$ cat src/rtl/approx_eval_pkg.sv
// Shared definitions for the approximate-adder evaluation flow: default widths,
// monitor state encoding and a saturating adder used by the statistics counters.
package approx_eval_pkg;

    localparam int unsigned W_DEF     = 16;
    localparam int unsigned CNT_W_DEF = 32;
    localparam int unsigned ACC_W_DEF = 48;

    typedef enum logic [1:0] {
        IDLE  = 2'd0,
        RUN   = 2'd1,
        DRAIN = 2'd2,
        DONE  = 2'd3
    } mon_state_e;

    // Adds two values and clamps the result to the all-ones pattern of 'width' bits (<= 64).
    function automatic logic [63:0] sat_add(input logic [63:0] a, input logic [63:0] b,
                                            input int unsigned width);
        logic [64:0] sum;
        logic [63:0] lim;
        lim = {64{1'b1}} >> (64 - width);
        sum = {1'b0, a} + {1'b0, b};
        if (sum > {1'b0, lim}) begin
            return lim;
        end
        return sum[63:0];
    endfunction

endpackage

$ cat src/rtl/err_dist_unit.sv
// Combinational datapath of the monitor: exact reference sum for the incoming
// operands and the unsigned error distance of a registered exact/approx pair.
module err_dist_unit
    import approx_eval_pkg::*;
#(
    parameter int unsigned W = W_DEF
) (
    input  logic [W-1:0] a,
    input  logic [W-1:0] b,
    input  logic [W:0]   exact_q,
    input  logic [W:0]   approx_q,
    output logic [W:0]   exact,
    output logic [W:0]   ed,
    output logic         ed_nz
);

    always_comb begin
        exact = {1'b0, a} + {1'b0, b};
        // Subtract the smaller from the larger so the distance never wraps.
        if (exact_q >= approx_q) begin
            ed = exact_q - approx_q;
        end else begin
            ed = approx_q - exact_q;
        end
        ed_nz = (ed != '0);
    end

endmodule

$ cat src/rtl/approx_err_monitor.sv
// Error-statistics monitor for an approximate adder: counts samples and errors,
// sums error distance and tracks worst-case error over a run of n_target samples.
module approx_err_monitor
    import approx_eval_pkg::*;
#(
    parameter int unsigned W     = W_DEF,
    parameter int unsigned CNT_W = CNT_W_DEF,
    parameter int unsigned ACC_W = ACC_W_DEF
) (
    input  logic             clk,
    input  logic             rst,
    input  logic             start,
    input  logic [CNT_W-1:0] n_target,
    input  logic             in_valid,
    output logic             in_ready,
    input  logic [W-1:0]     IN1,
    input  logic [W-1:0]     IN2,
    input  logic [W:0]       approx_sum,
    output logic             done,
    output logic [CNT_W-1:0] sample_cnt,
    output logic [CNT_W-1:0] err_cnt,
    output logic [ACC_W-1:0] ed_sum,
    output logic [W:0]       wce
);

    mon_state_e       state;
    logic [CNT_W-1:0] accepted;
    logic [CNT_W-1:0] n_lat;

    logic             s1_valid;
    logic [W:0]       s1_exact;
    logic [W:0]       s1_approx;
    logic             s2_valid;
    logic [W:0]       s2_ed;
    logic             s2_nz;

    logic [W:0]       exact;
    logic [W:0]       ed;
    logic             ed_nz;
    logic             accept;
    logic             start_ok;

    err_dist_unit #(
        .W (W)
    ) u_edu (
        .a        (IN1),
        .b        (IN2),
        .exact_q  (s1_exact),
        .approx_q (s1_approx),
        .exact    (exact),
        .ed       (ed),
        .ed_nz    (ed_nz)
    );

    always_comb begin
        in_ready = (state == RUN) && (accepted < n_lat);
        done     = (state == DONE);
        accept   = in_valid && in_ready;
        start_ok = start && ((state == IDLE) || (state == DONE));
    end

    always_ff @(posedge clk) begin
        if (rst) begin
            state      <= IDLE;
            accepted   <= '0;
            n_lat      <= '0;
            s1_valid   <= 1'b0;
            s1_exact   <= '0;
            s1_approx  <= '0;
            s2_valid   <= 1'b0;
            s2_ed      <= '0;
            s2_nz      <= 1'b0;
            sample_cnt <= '0;
            err_cnt    <= '0;
            ed_sum     <= '0;
            wce        <= '0;
        end else begin
            s1_valid <= accept;
            if (accept) begin
                s1_exact  <= exact;
                s1_approx <= approx_sum;
            end
            s2_valid <= s1_valid;
            if (s1_valid) begin
                s2_ed <= ed;
                s2_nz <= ed_nz;
            end

            unique case (state)
                IDLE, DONE: begin
                    if (start) begin
                        accepted <= '0;
                        n_lat    <= n_target;
                        state    <= (n_target == '0) ? DONE : RUN;
                    end
                end
                RUN: begin
                    if (accept) begin
                        accepted <= accepted + CNT_W'(1);
                        if (accepted + CNT_W'(1) == n_lat) begin
                            state <= DRAIN;
                        end
                    end
                end
                DRAIN: begin
                    if (!s1_valid && !s2_valid) begin
                        state <= DONE;
                    end
                end
                default: state <= IDLE;
            endcase

            // Pipeline is empty whenever start is honoured, so clearing wins outright.
            if (start_ok) begin
                sample_cnt <= '0;
                err_cnt    <= '0;
                ed_sum     <= '0;
                wce        <= '0;
            end else if (s2_valid) begin
                sample_cnt <= CNT_W'(sat_add(64'(sample_cnt), 64'd1, CNT_W));
                err_cnt    <= CNT_W'(sat_add(64'(err_cnt), 64'(s2_nz), CNT_W));
                ed_sum     <= ACC_W'(sat_add(64'(ed_sum), 64'(s2_ed), ACC_W));
                if (s2_ed > wce) begin
                    wce <= s2_ed;
                end
            end
        end
    end

endmodule

$ cat config.mk
export PLATFORM = ihp-sg13g2
export DESIGN_NAME = approx_err_monitor
export DESIGN_NICKNAME = d
export VERILOG_FILES = /design/src/rtl/approx_eval_pkg.sv /design/src/rtl/err_dist_unit.sv /design/src/rtl/approx_err_monitor.sv
export SDC_FILE = /design/constraint.sdc
export NUM_CORES = 1
export LEC_CHECK = 0
export ABC_CLOCK_PERIOD_IN_PS = 3100
export BUFFER_PORTS_ARGS = -buffer_cell sg13g2_buf_2
export CAP_MARGIN = 20
export CORE_MARGIN = 20
export CORE_UTILIZATION = 57
export CTS_BUF_LIST = sg13g2_buf_4
export DETAILED_ROUTE_END_ITERATION = 7
export PLACE_DENSITY = 0.8
export SLEW_MARGIN = 5
export SYNTH_ARGS = -nofsm -noshare
export SYNTH_HDL_FRONTEND = slang
export SYNTH_HIERARCHICAL = 1
export SYNTH_SLANG_ARGS = --single-unit
$ cat constraint.sdc
create_clock -name clk -period 3.1 [get_ports clk]
set_clock_uncertainty 0.05 [all_clocks]
set_input_delay 0.62 -clock clk [delete_from_list [all_inputs] [get_ports clk]]
set_output_delay 0.62 -clock clk [all_outputs]
set_load 0.02 [all_outputs]
=== After elaboration in Yosys (flattened, before gate mapping) ===
Index checks and enable logic that the tools add are counted.

* Eq/ne operators: 8
* Multiplexer cells: 28
* Add/sub/neg operators: 7
* Reductions and logical operators: 17
* Magnitude comparators: 6

{| class="wikitable"
|+ Operators by type and width
! cell !! number
|-
| $mux W32 || 6
|-
| $mux W48 || 2
|-
| $gt A33 B32 Y1 const B || 2
|-
| $pmux W32 S2 || 1
|-
| $add A48 B17 Y49 || 1
|-
| $gt A49 B48 Y1 const B || 1
|-
| $sub A17 B17 Y17 || 2
|-
| $add A32 B1 Y33 || 1
|-
| $add A32 B1 Y33 const B || 1
|-
| $add A32 B1 Y32 const B || 1
|-
| $eq A32 B32 Y1 || 1
|-
| $logic_not A32 Y1 || 1
|-
| $lt A32 B32 Y1 || 1
|-
| $add A16 B16 Y17 || 1
|-
| $ge A17 B17 Y1 || 1
|-
| $gt A17 B17 Y1 || 1
|-
| $mux W17 || 1
|-
| $reduce_bool A17 Y1 || 1
|-
| $mux W1 || 12
|-
| $mux W2 || 5
|-
| $ne A2 B2 Y1 const B || 3
|-
| $pmux W2 S3 || 1
|-
| $eq A2 B2 Y1 const B || 2
|-
| $logic_and A1 B1 Y1 || 4
|-
| other kinds (10) || 13
|}

* Logic and storage cells: 79
* Bits in registers: 249

=== Depth between registers and ports, before layout ===
Gate-level depths: netlist (run 1).

* Word-level depth: 7
* Mapped depth: 18
* Mapped depth without buffers: 12

=== Hierarchy ===
Netlist (run 1), hierarchy kept.

{| class="wikitable"
|+ By module, submodules not included
! module !! times used !! cells each !! area an instance (µm²)
|-
| approx_err_monitor || 1 || 1881 || 27732.7
|-
| err_dist_unit || 1 || 427 || 4261.7
|}

=== Worst setup path after synthesis (run 1) ===
Ideal clock, no wire load.

* Path kind: register to register
* From: register err_cnt[1]
* To: register err_cnt[17]
* Slack: 713 ps
* Buffers on the path: 7
* Data required time: 2922 ps
* Cell stages (with the launch flop): 18
* Clock period less this slack: 2387 ps
* Arrival time: 2208 ps
* Cell sequence: dfrbpq_1 > and4_1 > buf_2 > and3_2 > buf_8 > and4_1 > and4_1 > buf_8 > nand4_1 > buf_4 > nor3_2 > and4_1 > buf_8 > nand3_1 > or2_1 > buf_8 > buf_16 > a21oi_2

* Longest elaborated chain between the ends: 7

{| class="wikitable"
|+ Ends and longest elaborated chain
! element !! RTL line !! RTL
|-
| from (decl) || approx_err_monitor.sv:21 || <nowiki>output logic [CNT_W-1:0] err_cnt,</nowiki>
|-
| from (signal assigned) || approx_err_monitor.sv:121 || <nowiki>err_cnt <= CNT_W'(sat_add(64'(err_cnt), 64'(s2_nz), CNT_W));</nowiki>
|-
| $add A32 B1 Y33 * || approx_eval_pkg.sv:22 || <nowiki>sum = {1'b0, a} + {1'b0, b};</nowiki>
|-
| $gt A33 B32 Y1 || approx_eval_pkg.sv:23 || <nowiki>if (sum > {1'b0, lim}) begin</nowiki>
|-
| $mux W1 || approx_eval_pkg.sv:23 ||
|-
| $mux W1 || approx_err_monitor.sv:119 || <nowiki>end else if (s2_valid) begin</nowiki>
|-
| $mux W1 || approx_err_monitor.sv:114 || <nowiki>if (start_ok) begin</nowiki>
|-
| $mux W1 || approx_err_monitor.sv:63 || <nowiki>if (rst) begin</nowiki>
|-
| $mux W32 * || approx_eval_pkg.sv:26 || <nowiki>return sum[63:0];</nowiki>
|}

Mark *: on every way between the ends. The rest lies on a longest branch, timed or not. The select of a mux whose other input is x is not followed.
A chain may end at the register's enable or synchronous reset.

=== Worst setup path after layout (run 1) ===
* From: register accepted[1]
* To: register state[1]

* Longest elaborated chain between the ends: 5

{| class="wikitable"
|+ Ends and longest elaborated chain
! element !! RTL line !! RTL
|-
| from (decl) || approx_err_monitor.sv:27 || <nowiki>logic [CNT_W-1:0] accepted;</nowiki>
|-
| from (signal assigned) || approx_err_monitor.sv:99 || <nowiki>accepted <= accepted + CNT_W'(1);</nowiki>
|-
| branches (longest 4 deep; another with $add A32 B1 Y32) || - ||
|-
| $reduce_and A4 Y1 (no source line) * || - ||
|-
| to (signal assigned) || approx_err_monitor.sv:94 || <nowiki>state <= (n_target == '0) ? DONE : RUN;</nowiki>
|-
| to (decl) || approx_err_monitor.sv:26 || <nowiki>mon_state_e state;</nowiki>
|}

Mark *: on every way between the ends.

==> results of run 1 <==
timing repair:
action	CTS	global route
endpoints found under the hold margin	0	0
setup endpoints to repair	0	1
setup buffers	0	4
hold buffers	0	0
cells in the mapped netlist, drive strengths merged, types with 19 or more instances:
master and number:
nand2 301, a21oi 265, dfrbpq 249, buf 245, o21ai 144, nor2 143, xnor2 107, inv 95
nand3 93, nand2b 88, and2 78, nor3 68, nor2b 61, xor2 56, nand4 43, nor4 42
a221oi 41, a21o 39, mux2 33, and3 26, or2 22, a22oi 19
final timing paths:
kind | start | end | slack [ps] | cells after the start
worst min register to register | ed_sum[39] | ed_sum[39] | 260 | 2
worst max register to register | accepted[1] | state[1] | 360 | 12
worst min-delay path | ed_sum[39] | ed_sum[39] | 260 | 2
worst max-delay path | accepted[1] | state[1] | 360 | 12
kinds of logic (layout without fill, tap and decap cells):
family                    count (synthesis)  count (layout)
and+or+nand+nor                        1014            1014
AOI/OAI and AO/OA                       508             508
buffers and inverters                   340             519
DFF                                     249             249
xor gates and xnor gates                163             163
muxes                                    33              33
other                                     1             249
report_power, final:
group	switching [W]	total [W]	internal (W)
combinational	0.000634	0.00107	0.000434
clock	0.000841	0.00156	0.000714
sequential	0.0000690	0.00449	0.00442
sequential cells by signal, summed over array words and instances, names as in the netlist:
name	count
n_lat	32
s1_approx	17
s2_nz	1
err_cnt	32
state	2
s1_exact	17
sample_cnt	32
s2_ed	17
s2_valid	1
wce	17
ed_sum	48
accepted	32
s1_valid	1
metrics by stage:
stage / cells / util, %
after global placement: 2648 / 63.12
final: 2735 / 65.02
after floorplan: 2556 / -
after CTS: 2731 / 64.96
after detailed placement: 2648 / 63.12
after global routing: 2735 / 65.02
layout make-up:
| class | count | area [sq um] |
|---|---|---|
| multi-input combinational | 1718 | 17060 |
| clock inverter | 26 | 177.8 |
| clock buffer | 57 | 827.4 |
| fill | 2898 | 19090 |
| sequential | 249 | 12200 |
| tie | 249 | 1807 |
| inverter | 95 | 518.9 |
| timing repair buffer | 341 | 2885 |
worst max-delay path, delay by kind of cell, from the launching register on:
family | cells | cell delay, ps
buffers and inverters | 2 | 400
multiplexers | 2 | 310
AO/OA/AOI/OAI | 2 | 220
AND/OR/NAND/NOR | 6 | 1420
flip-flops | 1 | 210
metal layers:
metal | wire [microns] | vias to the layer above
Metal5 | 60 | -
Metal4 | 3461 | 8
Metal3 | 29160 | 642
Metal2 | 34680 | 7666
Metal1 | - | 8548
==> results.md, run 1 <==
- Status: finished, final reports clean
- H-tree levels: 3
- Largest net degree at the start of global routing: 9
- Post-DP Area: around 0.034 sq mm
- Routability Congestion: ~0.54
- Worst-Skew Late Latency: between 400 and 500 ps
- Die X: 276.9 microns
- Simple-Gate Fraction of Synth Area: 28.03%
- Worst slew pin tran: a little under 500 ps
- Antenna violations before repair: 0
- Fin Hold WS: approximately 260 ps
- Avg Cell Area, Syn: 13.86 sq um
- Seq/Total Area, Yosys: a little under two fifths
- Synth cell types: 41
- Pins over their fanout limit: 0
- Global-route wire length before repair: about 100000 microns
- Well-Tap Cells: 0
- GRT Overall Usage: roughly 11%
- Critical path peak fanout: 8
- # port buffers: between 200 and 250
- Period utilization: approximately nine tenths
- Vias/cell: between 6 and 7
- Number of CTS-inserted buffers: 53
- Metal3 global-route usage: between 15 and 20%
- Setup WS pre-CTS: 434.8 ps
- Xor/xnor cell area share of the yosys netlist: around 7.4%
- Total congestion overflow: 0
- Post-route cell area: 0.03548 sq mm
- Min-Delay Path Class: reg -> reg
- Final ANT Viol Nets: 0
- Slew HR: between 80% and 90%
- Count of mapped cells out of synthesis: 2308
- Post-synthesis register bit count: roughly 250
- Core ar.: 0.05456 sq mm
- Die Y: about 280 microns
- Max Fclk: roughly 360 MHz
- Synth top area share: about two fifths
- IO Count: about 220
- Total Negative Setup Slacks: 0 ps
- Gr busiest metal: Metal2
- Peak supply drop: between 0.008 and 0.009 V
- DR vias: ~17000
- WL final: 67370 microns
- Worst path cell trace: buf_1 > nand4_1 > nor4_2 > buf_1 > nand4_1 > mux2_1 > mux2_1 > o21ai_1 > nor2_1 > nand3b_1 > or4_1 > a221oi_1
- Layout area overhead: 10.88%
- Commonest non-fill, non-tap cells in the layout: nand2_1, dfrbpq_1, tiehi
- Most common cell after layout, fill and taps aside: nand2_1
- Clk sinks: 249
- Share of cells above drive strength 1: around an eighth
- Die ar.: 0.07668 sq mm
- Crit start category: register
- CTS tree: built
- Clock root buffer: buf_4
- CTS Buffer Depth: 3
- Critical-path top delay cell: nor4_2
- Post-synthesis mux area share: under 10%
- Final HPWL from detailed placement: 53980 microns
- Cts repair resizes: 0
- Slew Limit Fails: 0
- RSZ-0062 raised after global routing: false
- Top_reg_cell synth: dfrbpq_1
- Remaining DRCs: 0
- Number of diodes: 0
- PwrDens: about 200 mW/mm^2
- Worst-path clk slew: 50 ps
- Synthesized cell area: between 0.03 and 0.04 sq mm
- Final setup violation count: 0
- Largest family of logic cells by synthesized area: simple AND/OR/NAND/NOR gates
- Critical path class: reg -> reg
- Post-synthesis compound-gate area fraction: ~16%
- Leak: 1326 nW
- Final setup margin: between 300 and 400 ps
- Area leader, netlist: dfrbpq_1
- Worst setup EP type: register
- Final net count: ~2800
- Worst path required time: roughly 3300 ps
- TritonRoute pass-1 iters: 6
- DRT iter0 DRCs: ~1000
- Vias in the first global route: roughly 16000
- Ys Warns: 4
- Metal2 Use GR: 28.24%
- Effective utilization at floorplan: about three fifths
- Wirelength per Cell: 24.63 microns
- CP max stage delay: 420 ps
- Row cnt: between 60 and 70
- Post-route minimum period: approximately 2700 ps
- Final Total Pwr: slightly above 0.007 W
- Synth top area cells: dfrbpq_1, a21oi_1, nand2_1, xnor2_1, buf_1
- Arrival time worst endpoint: 2940 ps
- Number of max-cap violations: 0
- Hold Fails Final Rpt: 0
- GRT Metal4 Usage: less than 1%
No activity file was read; power rests on OpenSTA's default activity.
==> run 2: changes to the inputs <==
--- a/config.mk
+++ b/config.mk
@@ -10,7 +10,6 @@
 export CAP_MARGIN = 20
 export CORE_MARGIN = 20
 export CORE_UTILIZATION = 57
-export CTS_BUF_LIST = sg13g2_buf_4
 export DETAILED_ROUTE_END_ITERATION = 7
 export PLACE_DENSITY = 0.8
 export SLEW_MARGIN = 5
==> results.md, run 2 (synthesized netlist as in run 1, its figures left out) <==
- Layout area overhead: 13.00% (was 10.88%)
- Top reg by flops: ed_sum (unchanged)
- Area taken by multi-input logic gates: 0.01706 sq mm (unchanged)
- R2R Setup Slk: 390 ps (was 360 ps)
- Cts repair resizes: 0 (unchanged)
- Hold Fails Final Rpt: 0 (unchanged)
- Worst path required time: 2430 ps (was 3300 ps)
- DR vias: 16757 (was 16864)
- Slew HR: 78.70% (was 80.80%)
- Worst-Skew Late Latency: 300 ps (was 410 ps)
- Crit start category: register (unchanged)
- Setup Fix Bufs, Post-CTS: 0 (unchanged)
- Critical-path top delay cell: o21ai_1 (was nor4_2)
- Global-route wire length before repair: 104900 microns (was 104500 microns)
- Total congestion overflow: 0 (unchanged)
- Critical path peak fanout: 8 (unchanged)
- Worst-path clk slew: 30 ps (was 50 ps)
- Wirelength per Cell: 25.15 microns (was 24.63 microns)
- Arrival time worst endpoint: 2240 ps (was 2940 ps)
- Number of max-cap violations: 0 (unchanged)
- Share of cells above drive strength 1: 11.11% (was 11.96%)
- WL final: 67680 microns (was 67370 microns)
- Worst path cell trace: buf_1 > nor2b_1 > a21o_1 > a221oi_1 > o21ai_1 > a21o_1 > nand3_1 > o21ai_1 > nand2_1 > inv_1 > buf_2 (was buf_1 > nand4_1 > nor4_2 > buf_1 > nand4_1 > mux2_1 > mux2_1 > o21ai_1 > nor2_1 > nand3b_1 > or4_1 > a221oi_1)
- H-tree levels: 3 (unchanged)
- Top Metal Used: Metal5 (unchanged)
- Peak supply drop: 0.004592 V (was 0.008849 V)
- Number of diodes: 0 (unchanged)
- Effective utilization at floorplan: 58.64% (unchanged)
- Reg2reg path depth: 12 (unchanged)
- Final ANT Viol Nets: 0 (unchanged)
- Final HPWL from detailed placement: 53980 microns (unchanged)
- Critical path endpoint: in_ready (was state[1])
- Final setup violation count: 0 (unchanged)
- Clock root buffer: buf_8 (was buf_4)
- Period utilization: 94.01% (was 88.50%)
- Number of CTS-inserted buffers: 41 (was 53)
- Leak: 1314 nW (was 1326 nW)
- GRT Overall Usage: 11.19% (was 11.13%)
- Reg2reg end: state[1] (unchanged)
- Worst setup EP type: output port (was register)
- Die ar.: 0.07668 sq mm (unchanged)
- FF-to-FF Start: accepted[1] (unchanged)
- Vias/cell: 6.227 (was 6.166)
- Well-Tap Cells: 0 (unchanged)
- Die X: 276.9 microns (unchanged)
- Vias in the first global route: 16112 (was 16124)
- Post-route minimum period: 2914 ps (was 2743 ps)
- # port buffers: 215 (unchanged)
- Worst setup path start: accepted[0] (was accepted[1])
- Antenna violations before repair: 0 (unchanged)
- Clk sinks: 249 (unchanged)
- Status: finished, final reports clean (unchanged)
- Die Y: 276.9 microns (unchanged)
- Register area: 0.01220 sq mm (unchanged)
- Hold-fix buffer count after cts: 0 (unchanged)
- TritonRoute pass-1 iters: 6 (unchanged)
- PwrDens: 229.6 mW/mm^2 (was 200.6 mW/mm^2)
- # fillers: 2824 (was 2898)
- Max FFs per register: 48 (unchanged)
- Total Negative Setup Slacks: 0 ps (unchanged)
- Final net count: 2776 (was 2792)
- CP max stage delay: 440 ps (was 420 ps)
- Pins over their fanout limit: 0 (unchanged)
- Final Total Pwr: 0.008302 W (was 0.007116 W)
- CTS Buffer Depth: 3 (unchanged)
- Metal2 WL: 34690 microns (was 34680 microns)
- CTS tree: built (unchanged)
- Routability Congestion: 0.5429 (unchanged)
- Largest net degree at the start of global routing: 9 (unchanged)
- Max Fclk: 343.2 MHz (was 364.5 MHz)
- Critical path class: reg -> out (was reg -> reg)
- Core ar.: 0.05456 sq mm (unchanged)
- Min-Delay Path Class: reg -> reg (unchanged)
- Commonest non-fill, non-tap cells in the layout: nand2_1, dfrbpq_1, tiehi (unchanged)
- Remaining DRCs: 0 (unchanged)
- Most common cell after layout, fill and taps aside: nand2_1 (unchanged)
- Worst slew pin tran: 534.1 ps (was 481.4 ps)
- Slew Limit Fails: 0 (unchanged)
- RSZ-0062 raised after global routing: false (unchanged)
- Routed length on Metal3: 29350 microns (was 29160 microns)
- DR WL Metal4: 3611 microns (was 3461 microns)
- Row cnt: 61 (unchanged)
- IO Count: 216 (unchanged)
- DRT iter0 DRCs: 1059 (was 1028)
run 2: per-stage QoR:
stage | worst slack (ps) | hold slack (ps) | utilization (%) | cell area [sq um] | std cells
after floorplan | 713.4 | 225.5 | - | 33800 | 2556
after global placement | 557.4 | 241.0 | 63.12 | 34440 | 2648
after detailed placement | 434.8 | 243.5 | 63.12 | 34440 | 2648
after CTS | 224.4 | 250.3 | 66.26 | 36150 | 2691
after global routing | 1.624 | 272.2 | 66.26 | 36150 | 2691
final | 185.8 | 256.8 | 66.26 | 36150 | 2691
run 2: worst max-delay path, delay by kind of cell, from the launching register on:
kind,cells,cell delay [ps]
simple gates,3,460
flops,1,180
buf+inv,3,310
compound gates,5,1010
run 2: power by group:
group	internal (W)	switching, W
logic	0.000433	0.000637
registers	0.00445	0.0000688
clock network	0.00176	0.000955
run 2: per-layer routing:
layer,track usage [%],up-vias
Metal2,28.30,7661
Metal5,0,-
Metal1,-,8489
Metal4,0.3585,4
Metal3,17.29,603
run 2: worst min-delay path by stage:
stage,cells after the start,from,slack (ps),end
after floorplan,2,s1_approx[3],230,s1_approx[3]
after global placement,2,ed_sum[31],240,ed_sum[31]
after detailed placement,2,ed_sum[39],240,ed_sum[39]
after CTS,2,ed_sum[39],250,ed_sum[39]
after global routing,2,ed_sum[39],270,ed_sum[39]
final,2,ed_sum[39],260,ed_sum[39]
run 2: area by class of cell:
cell class	count	share of cell area [%]
multi-input combinational	1718	47.19
sequential	249	33.74
timing repair buffer	337	7.894
tie	249	4.998
clock buffer	42	4.727
inverter	95	1.435
clock inverter	1	0.01506
